`src/rtl/mips_shift_unit.sv`:
```
// Multi-cycle MIPS shifter: moves at most STEP bit positions per enabled cycle.
// Define SHIFT_ROTATE_EN to make op=11 a rotate right (ROTR/ROTRV); otherwise op=11 acts as SRL.
module mips_shift_unit #(
   parameter int WIDTH   = 32,
   parameter int STEP    = 4,
   parameter int SHAMT_W = $clog2(WIDTH)
) (
   input  logic               clk,
   input  logic               reset,
   input  logic               clk_enable,
   input  logic               start,
   input  logic [1:0]         op,
   input  logic [SHAMT_W-1:0] shamt,
   input  logic [WIDTH-1:0]   operand,
   output logic               busy,
   output logic               done,
   output logic [WIDTH-1:0]   result
);

   typedef enum logic [1:0] {
      IDLE  = 2'd0,
      SHIFT = 2'd1,
      DONE  = 2'd2
   } state_t;

   localparam logic [1:0] OP_SLL = 2'b00;
   localparam logic [1:0] OP_SRL = 2'b01;
   localparam logic [1:0] OP_SRA = 2'b10;
   localparam logic [1:0] OP_ROT = 2'b11;

   localparam logic [SHAMT_W:0] STEP_L  = STEP[SHAMT_W:0];
   localparam logic [SHAMT_W:0] WIDTH_L = WIDTH[SHAMT_W:0];

   state_t               state, state_nx;
   logic [WIDTH-1:0]     work, work_nx;
   logic [SHAMT_W-1:0]   rem, rem_nx;
   logic [1:0]           op_r, op_nx;
   logic                 sign_r, sign_nx;
   logic [WIDTH-1:0]     result_nx;
   logic [SHAMT_W-1:0]   k;
   logic [WIDTH-1:0]     stepped;

   // One partial shift by k positions; SRA fill comes from the captured sign, not the live MSB.
   function automatic logic [WIDTH-1:0] shift_step(
      input logic [WIDTH-1:0]   v,
      input logic [SHAMT_W-1:0] amt,
      input logic [1:0]         o,
      input logic               s
   );
      logic [WIDTH-1:0] ones;
      logic signed [WIDTH-1:0] fill;
      ones = '1;
      fill = s ? $signed(~(ones >> amt)) : '0;
      case (o)
         OP_SLL: shift_step = v << amt;
         OP_SRL: shift_step = v >> amt;
         OP_SRA: shift_step = (v >> amt) | $unsigned(fill);
`ifdef SHIFT_ROTATE_EN
         OP_ROT: shift_step = (v >> amt) | (v << (WIDTH_L - {1'b0, amt}));
`else
         OP_ROT: shift_step = v >> amt;
`endif
         default: shift_step = v >> amt;
      endcase
   endfunction

   assign k       = ({1'b0, rem} > STEP_L) ? STEP_L[SHAMT_W-1:0] : rem;
   assign stepped = shift_step(work, k, op_r, sign_r);

   always_comb begin
      state_nx  = state;
      work_nx   = work;
      rem_nx    = rem;
      op_nx     = op_r;
      sign_nx   = sign_r;
      result_nx = result;
      case (state)
         IDLE: begin
            if (start) begin
               work_nx = operand;
               rem_nx  = shamt;
               op_nx   = op;
               sign_nx = operand[WIDTH-1];
               if (shamt == '0) begin
                  state_nx  = DONE;
                  result_nx = operand;
               end else begin
                  state_nx = SHIFT;
               end
            end
         end
         SHIFT: begin
            work_nx = stepped;
            rem_nx  = rem - k;
            if (rem == k) begin
               state_nx  = DONE;
               result_nx = stepped;
            end
         end
         DONE:    state_nx = IDLE;
         default: state_nx = IDLE;
      endcase
   end

   // State and working registers; a stalled clk_enable freezes everything.
   always_ff @(posedge clk) begin
      if (reset) begin
         state  <= IDLE;
         work   <= '0;
         rem    <= '0;
         op_r   <= '0;
         sign_r <= 1'b0;
         result <= '0;
      end else if (clk_enable) begin
         state  <= state_nx;
         work   <= work_nx;
         rem    <= rem_nx;
         op_r   <= op_nx;
         sign_r <= sign_nx;
         result <= result_nx;
      end
   end

   assign busy = (state == SHIFT) || (state == DONE);
   assign done = (state == DONE);

endmodule

```
`config.mk`:
```
export PLATFORM = asap7
export DESIGN_NAME = mips_shift_unit
export DESIGN_NICKNAME = d
export VERILOG_FILES = /design/src/rtl/mips_shift_unit.sv
export SDC_FILE = /design/constraint.sdc
export NUM_CORES = 1
export LEC_CHECK = 0
export BUFFER_PORTS_ARGS = -buffer_cell BUFx2_ASAP7_75t_R
export CORE_UTILIZATION = 56
export CORNER = TC
export CTS_CLUSTER_SIZE = 20
export DETAILED_ROUTE_END_ITERATION = 10
export GPL_ROUTABILITY_DRIVEN = 1
export MAX_ROUTING_LAYER = M5
export PLACE_DENSITY = 0.84
export SKIP_LAST_GASP = 1
export SLEW_MARGIN = 20
export SYNTH_ARGS = -nofsm -noshare
export SYNTH_HDL_FRONTEND = slang
export SYNTH_SLANG_ARGS = --single-unit
```
`constraint.sdc`:
```
# times in ps, capacitances in fF
create_clock -name clk -period 590 [get_ports clk]
set_input_delay 118 -clock clk [delete_from_list [all_inputs] [get_ports clk]]
set_output_delay 118 -clock clk [all_outputs]
set_load 1 [all_outputs]
```
==> impl_metrics.sql, run 1 <==
INSERT INTO impl_metrics (metric_group, metric, value, unit) VALUES
('die', 'placementRows', '46', ''),
('final_layout', 'share_of_cells_above_drive_strength_1', '41.71', '%'),
('grt', 'grt_pass1_wl', '3374', 'um'),
('synth', 'synth_top_flop_cell', 'DFFHQNx1_ASAP7_75t_R', ''),
('drt', 'wl_per_cell', '2.446', 'um'),
('place', 'dp_slack', '116.3', 'ps'),
('synth', 'sequential_cell_area_fraction_in_the_yosys_report', '24.38', '%'),
('final_layout', 'fin_nets', '822', ''),
('critical_path', 'timing.rr.start', 'rem[2]', ''),
('timing', 'rsz_0062_raised_after_global_routing', 'false', ''),
('power', 'irDropWorstVdd', '1.582', 'mV'),
('critical_path', 'crit_family', 'simple AND/OR/NAND/NOR gates', ''),
('critical_path', 'endpoint_kind', 'register', ''),
('drt', 'drtAntennaViolNets', '0', ''),
('timing', 'fmaxAchievable', '2055', 'MHz'),
('drt', 'dr_wl_m3', '1041', 'um'),
('clock_tree', 'ctsRootBufferMaster', 'BUFx4_ASAP7_75t_R', ''),
('grt', 'grt.total_usage', '15.72', '%'),
('synth', 'synth_cells', '764', ''),
('clock_tree', 'cts_tree', 'done', ''),
('clock_tree', 'source_to_sink_clock_delay_at_the_later_pin_of_the_worst_skew_pair', '66', 'ps'),
('die', 'initial_core_utilization', '56.89', '%'),
('die', 'num_io_pins', '77', ''),
('timing', 'worst_skew', '4.023', 'ps'),
('timing', 'setup_ws', '103.4', 'ps'),
('synth', 'yosys.area.top_type', 'DFFHQNx1_ASAP7_75t_R', ''),
('timing', 'slew_headroom', '33.43', '%'),
('critical_path', 'worst_path_max_delay_cell', 'NAND2x1_ASAP7_75t_R', ''),
('final_layout', 'area_growth_from_synthesis_to_layout', '5.123', '%'),
('place', 'globalplace.congestion', '0.6321', ''),
('synth', 'synth_top_area_share', '24.38', '%'),
('synth', 'async_flop_share', '0', '%'),
('critical_path', 'worst_ep_arrival_time', '539', 'ps'),
('clock_tree', 'cts-buffers-inserted', '9', ''),
('timing', 'timing.setup.tns', '0', 'ps'),
('drt', 'wl_m4', '291', 'um'),
('synth', 'synth_warnings', '1', ''),
('clock_tree', 'post_cts_resize_count', '0', ''),
('grt', 'largest_net_degree_at_the_start_of_global_routing', '64', ''),
('timing', 'slew_viol_final', '0', ''),
('hold_path', 'hp-start', 'result[13]', ''),
('drt', 'drcViolationCount', '0', ''),
('die', 'floorplan.die_area', '212.3', 'um^2'),
('power', 'power_leakage', '81.41', 'nW'),
('synth', 'yosys_register_bits', '74', ''),
('timing', 'period_needed', '486.6', 'ps'),
('timing', 'final_hold_viol_count', '0', ''),
('synth', 'synthesis.area', '88.52', 'um^2'),
('synth', 'syn_area_per_cell', '0.1159', 'um^2'),
('hold_path', 'holdCritPathClass', 'register to register', ''),
('final_layout', 'antenna_cells', '0', ''),
('critical_path', 'worstSetupStartpoint', 'rem[2]', ''),
('synth', 'netlist_top_cells_area', 'DFFHQNx1_ASAP7_75t_R, OA211x2_ASAP7_75t_R, OA21x2_ASAP7_75t_R', ''),
('critical_path', 'critical-path-max-stage-delay', '116', 'ps'),
('clock_tree', 'post_cts.repair.setup_buffers', '0', ''),
('critical_path', 'critical_path.max_fanout', '41', ''),
('synth', 'yosys.cell_types.count', '41', ''),
('synth', 'most_repeated_cell_in_the_gate_level_netlist_after_synthesis', 'OA21x2_ASAP7_75t_R', ''),
('outcome', 'run_status', 'completed', ''),
('synth', 'yosys-top-cells-count', 'OA21x2_ASAP7_75t_R, OA211x2_ASAP7_75t_R, DFFHQNx1_ASAP7_75t_R', ''),
('grt', 'global_route.overflow_total', '0', ''),
('drt', 'detailroute.via_count', '7699', ''),
('timing', 'min_period_over_period', '82.48', '%'),
('clock_tree', 'max_h_tree_level', '3', ''),
('timing', 'setup-violations-final', '0', ''),
('critical_path', 'worstPathCellList', 'AND3x2 > NAND2x1 > OA33x2 > AO21x1 > OAI22x1 > OA211x2', ''),
('critical_path', 'setup.worst_path.start_class', 'register', ''),
('critical_path', 'cp.buffers_inverters', '0', ''),
('clock_tree', 'numClockSinks', '74', ''),
('drt', 'avgViaCountPerCell', '8.789', ''),
('die', 'die_w', '14.57', 'um');
metal layers:
layer  up-vias  track usage (%)  share of wire (%)
M1        2830                -                  -
M2        4025            27.91                 34
M3         750            24.31                 49
M4          94            2.561                 14
M5           0            3.878                3.5
M6           0                -                  0
M7           -                -                  0
kinds of logic after synthesis:
| group | after synthesis | share of synthesized area [%] |
|---|---|---|
| AOI/OAI and AO/OA | 313 | 40.62 |
| buffers and inverters | 154 | 11.38 |
| DFF | 74 | 24.38 |
| and+or+nand+nor | 223 | 23.62 |
stage by stage:
step	utilization (%)	total power, mW	cells	instance area (um^2)	hold slack [ps]
6_report	59.80	0.4947	876	93.05	61.61
5_1_grt	59.80	0.5075	876	93.05	64.15
3_5_place_dp	58.21	0.3857	856	90.57	60.91
4_1_cts	59.43	0.4900	872	92.47	62.16
3_3_place_gp	58.21	0.3832	856	90.57	61.19
2_1_floorplan	-	0.3708	764	88.52	58.88
cell type report:
type                       count  area [um^2]
multi-input combinational    536        56.88
fill                         817        62.55
clock buffer                  14        1.720
tap                           92        2.683
inverter                      70        3.062
sequential                    74        21.59
timing repair buffer          88        6.940
clock inverter                 2       0.1750
report_power, final:
| part | leakage [nW] | switching, mW | total (mW) | internal (mW) |
|---|---|---|---|---|
| Sequential | 16.6 | 0.0177 | 0.182 | 0.165 |
| Clock | 2.40 | 0.0545 | 0.110 | 0.0550 |
| Combinational | 62.4 | 0.106 | 0.203 | 0.0970 |
| Total | 81.4 | 0.178 | 0.495 | 0.317 |
path summary, 6_finish.rpt:
check / end / depth (start not counted) / slack, ps
max reg2reg: work[8] / 6 / 103
min reg2reg: result[13] / 1 / 62
max: work[8] / 6 / 103
min: result[13] / 1 / 62
flip-flops by register name, indices dropped and copies added, names as in the netlist:
| register | cells |
|---|---|
| op_r | 2 |
| work | 32 |
| state | 2 |
| result | 32 |
| sign_r | 1 |
| rem | 5 |
placed cells by master (no fill, tap or decap), types with 2 or more instances in the layout:
| cell type | instances |
|---|---|
| OAI21x1_ASAP7_75t_R | 9 |
| AND2x2_ASAP7_75t_R | 24 |
| BUFx2_ASAP7_75t_R | 77 |
| AO22x1_ASAP7_75t_R | 7 |
| AO21x1_ASAP7_75t_R | 58 |
| AO32x1_ASAP7_75t_R | 8 |
| AOI211x1_ASAP7_75t_R | 3 |
| DFFHQNx1_ASAP7_75t_R | 73 |
| OA21x2_ASAP7_75t_R | 91 |
| NOR3x1_ASAP7_75t_R | 2 |
| AOI21x1_ASAP7_75t_R | 11 |
| BUFx3_ASAP7_75t_R | 6 |
| NAND2x1_ASAP7_75t_R | 65 |
| OR2x2_ASAP7_75t_R | 6 |
| OAI22x1_ASAP7_75t_R | 4 |
| AND4x1_ASAP7_75t_R | 5 |
| AO31x2_ASAP7_75t_R | 4 |
| AOI221x1_ASAP7_75t_R | 10 |
| AOI22x1_ASAP7_75t_R | 2 |
| AO221x1_ASAP7_75t_R | 13 |
| OR4x1_ASAP7_75t_R | 29 |
| OR3x1_ASAP7_75t_R | 36 |
| OA33x2_ASAP7_75t_R | 6 |
| AO21x2_ASAP7_75t_R | 2 |
| AND3x1_ASAP7_75t_R | 32 |
| BUFx4_ASAP7_75t_R | 9 |
| BUFx6f_ASAP7_75t_R | 6 |
| OA211x2_ASAP7_75t_R | 82 |
| NAND3x1_ASAP7_75t_R | 3 |
| BUFx10_ASAP7_75t_R | 3 |
| OR5x1_ASAP7_75t_R | 4 |
| NOR2x1_ASAP7_75t_R | 12 |
| INVx1_ASAP7_75t_R | 70 |
(Power assumes the default switching activity.)
==> run 2: changes to the inputs <==
ABC_AREA = 1   (was default)
clock period = 450 ps   (was 590 ps; I/O delays follow)
==> run 2 against run 1 <==
Against the previous run: non-clock buffer count rose by 10; power increased by 42%; clock skew rose by 1.3 ps; worst hold slack lost 16 ps; cell area rose by 9.4%.
==> impl_metrics.sql, run 2 <==
INSERT INTO impl_metrics (metric_group, metric, value, unit) VALUES
('power', 'power_per_cell_area', '6885', 'nW/um^2'),
('synth', 'synth_top_flop_cell', 'DFFHQNx1_ASAP7_75t_R', ''),
('critical_path', 'critical_path.max_fanout', '48', ''),
('synth', 'yosys_register_bits', '74', ''),
('clock_tree', 'cts_max_path_buffers', '2', ''),
('timing', 'setup-violations-final', '0', ''),
('synth', 'yosys.area.top_type', 'DFFHQNx1_ASAP7_75t_R', ''),
('critical_path', 'worst_ep_arrival_time', '420', 'ps'),
('drt', 'drtPass1Iterations', '4', ''),
('die', 'num_io_pins', '77', ''),
('final_layout', 'final_common_cell', 'OAI21x1_ASAP7_75t_R', ''),
('die', 'placementRows', '48', ''),
('synth', 'async_flop_share', '0', '%'),
('job', 'number_of_maximum_capacitance_violations', '0', ''),
('clock_tree', 'cts_tree', 'done', ''),
('clock_tree', 'post_cts.repair.setup_buffers', '0', ''),
('timing', 'min_period_over_period', '82.06', '%'),
('place', 'dp_hpwl', '1438', 'um'),
('timing', 'timing.setup.tns', '0', 'ps'),
('timing', 'slew_viol_final', '0', ''),
('die', 'floorplan.die_area', '227.4', 'um^2'),
('final_layout', 'area_growth_from_synthesis_to_layout', '6.223', '%'),
('power', 'p_sw', '0.3021', 'mW'),
('die', 'die_w', '15.08', 'um'),
('clock_tree', 'clk_transition_reported_paths', '24', 'ps'),
('timing', 'worst-slew-pin-transition', '141.6', 'ps'),
('grt', 'global_route.overflow_total', '0', ''),
('drt', 'wl_per_cell', '2.002', 'um'),
('power', 'internal-power', '0.3987', 'mW'),
('drt', 'drtIter0Drc', '148', ''),
('die', 'initial_core_utilization', '56.82', '%'),
('final_layout', 'largestRegisters', 'result x32, work x32, rem x5', ''),
('die', 'core', '168.7', 'um^2'),
('power', 'netSwitchingFraction', '43.10', '%'),
('grt', 'grt.total_usage', '13.96', '%'),
('clock_tree', 'source_to_sink_clock_delay_at_the_later_pin_of_the_worst_skew_pair', '66', 'ps'),
('synth', 'synth_warnings', '1', ''),
('drt', 'avgViaCountPerCell', '7.495', ''),
('power', 'power_leakage', '82.17', 'nW'),
('timing', 'rsz_0062_raised_after_global_routing', 'false', ''),
('drt', 'detailroute.via_count', '7225', ''),
('clock_tree', 'cts-buffers-inserted', '9', ''),
('timing', 'final_hold_viol_count', '0', ''),
('power', 'relative_contribution_of_sequential_cells_to_total_power', '34.6', '%'),
('grt', 'grt_pass1_wl', '3209', 'um'),
('synth', 'yosys-top-cells-count', 'OAI21x1_ASAP7_75t_R, AOI21x1_ASAP7_75t_R, INVx1_ASAP7_75t_R', ''),
('final_layout', 'antenna_cells', '0', ''),
('clock_tree', 'post_cts_hold_buffer_count', '0', ''),
('final_layout', 'nFillCells', '944', ''),
('place', 'io_buffer_count', '76', ''),
('grt', 'grt_pass1_vias', '6752', ''),
('timing', 'fmaxAchievable', '2708', 'MHz'),
('clock_tree', 'post_cts_resize_count', '0', ''),
('critical_path', 'timing.critical_path.required', '501', 'ps'),
('final_layout', 'layout.cells.most_common_list', 'OAI21x1_ASAP7_75t_R, AOI21x1_ASAP7_75t_R, INVx1_ASAP7_75t_R, BUFx2_ASAP7_75t_R, DFFHQNx1_ASAP7_75t_R', ''),
('grt', 'largest_net_degree_at_the_start_of_global_routing', '61', ''),
('synth', 'netlist_top_cells_area', 'DFFHQNx1_ASAP7_75t_R, OAI21x1_ASAP7_75t_R, AOI21x1_ASAP7_75t_R', ''),
('drt', 'drtAntennaViolNets', '0', ''),
('synth', 'sequential_cell_area_fraction_in_the_yosys_report', '22.52', '%'),
('critical_path', 'setup.worst_path.start_class', 'register', ''),
('power', 'irDropWorstVdd', '1.636', 'mV'),
('critical_path', 'register_to_register_setup_slack', '81', 'ps'),
('timing', 'period_needed', '369.3', 'ps'),
('clock_tree', 'ctsRootBufferMaster', 'BUFx4_ASAP7_75t_R', ''),
('power', 'share_clk_of_total_power', '18.7', '%'),
('clock_tree', 'numClockSinks', '74', ''),
('timing', 'worst_skew', '5.309', 'ps'),
('final_layout', 'finish.cell_count_without_fillers', '964', ''),
('place', 'dp.cells', '949', ''),
('clock_tree', 'max_h_tree_level', '3', ''),
('synth', 'most_repeated_cell_in_the_gate_level_netlist_after_synthesis', 'OAI21x1_ASAP7_75t_R', ''),
('place', 'placement.cell_area', '100.1', 'um^2'),
('final_layout', 'fin_area', '101.8', 'um^2'),
('final_layout', 'share_of_cells_above_drive_strength_1', '22.70', '%'),
('synth', 'synthesis.area', '95.83', 'um^2'),
('synth', 'synth_top_area_share', '22.52', '%'),
('power', 'power.combinational.fraction', '46.8', '%'),
('synth', 'yosys.cell_types.count', '27', ''),
('final_layout', 'fin_nets', '907', ''),
('synth', 'mappedNetlistNets', '865', ''),
('critical_path', 'critical_path_class', 'register to register', ''),
('synth', 'syn_area_per_cell', '0.1166', 'um^2'),
('die', 'die_height', '15.08', 'um'),
('hold_path', 'holdCritPathClass', 'primary input to register', ''),
('drt', 'routed_wl', '1930', 'um'),
('drt', 'drcViolationCount', '0', ''),
('critical_path', 'endpoint_kind', 'register', ''),
('outcome', 'run_status', 'completed', ''),
('place', 'globalplace.congestion', '0.6048', ''),
('synth', 'synth_cells', '822', ''),
('timing', 'slew_headroom', '55.76', '%');
## run 2: cell types whose count changed after synthesis, sizes merged, moves of 13 or more
cell,change
OA211,-80
NOR2,+39
NAND3,+19
OAI21,+154
BUF,-17
AOI21,+145
OR3,-34
NAND2,-30
OA21,-55
AO221,-13
AND3,-26
INV,+24
OR4,-29
## run 2: per-layer routing
metal | part of all wire [%] | routed length [um] | track usage (%)
M2 | 39 | 755 | 26.06
M3 | 49 | 950 | 21.14
M4 | 9.2 | 177 | 2.018
M5 | 2.4 | 47 | 2.808
M6 | 0 | 0 | -
M7 | 0 | 0 | -
## run 2: cell families (layout without fill, tap and decap cells)
group	count (synthesis)	count (layout)	synth area share, %
flops	74	74	22.52
compound gates	430	430	49.67
simple gates	157	157	16.83
buf+inv	161	207	10.98
## run 2: final timing paths
kind / end / cells after the start / startpoint
worst min-delay path: op_r[0] / 2 / op[0]
worst max register to register: result[21] / 8 / rem[3]
worst max-delay path: result[21] / 8 / rem[3]
worst min register to register: result[17] / 3 / result[17]
## run 2: area by class of cell
type                    count  area (um^2)  share of cell area [%]
clock inverters             1      0.07290                 0.07161
well taps                  96        2.799                   2.750
multi-input cells         587        63.73                   62.60
repair buffers             98        7.815                   7.677
inverters                  94        4.214                   4.139
flip-flops and latches     74        21.58                   21.20
clock buffers              14        1.589                   1.561
## run 2: power groups by stage
stage	clock, mW	sequential [mW]	combinational [mW]
3_3_place_gp	0	0.250	0.324
5_1_grt	0.138	0.243	0.344
4_1_cts	0.132	0.242	0.327
3_5_place_dp	0	0.250	0.327
6_report	0.131	0.242	0.328
2_1_floorplan	0	0.243	0.303
## run 2: worst max-delay path: stages, from the launching register on
cell and delay, ps:
DFFHQNx1_ASAP7_75t_R 80, NAND3x2_ASAP7_75t_R 53, BUFx3_ASAP7_75t_R 84, OAI21x1_ASAP7_75t_R 31
INVx1_ASAP7_75t_R 26, OAI21x1_ASAP7_75t_R 14, NAND3x1_ASAP7_75t_R 24, AOI21x1_ASAP7_75t_R 19
AOI21x1_ASAP7_75t_R 14
## run 2: metrics by stage
stage | utilization, % | hold slack, ps | power [mW] | setup slack (ps)
2_1_floorplan | - | 64.38 | 0.5458 | 168.6
5_1_grt | 60.36 | 40.56 | 0.7252 | 64.01
3_3_place_gp | 59.37 | 67.34 | 0.5740 | 95.15
6_report | 60.36 | 45.86 | 0.7009 | 80.75
3_5_place_dp | 59.37 | 67.35 | 0.5765 | 88.35
4_1_cts | 60.36 | 43.99 | 0.7011 | 88.33
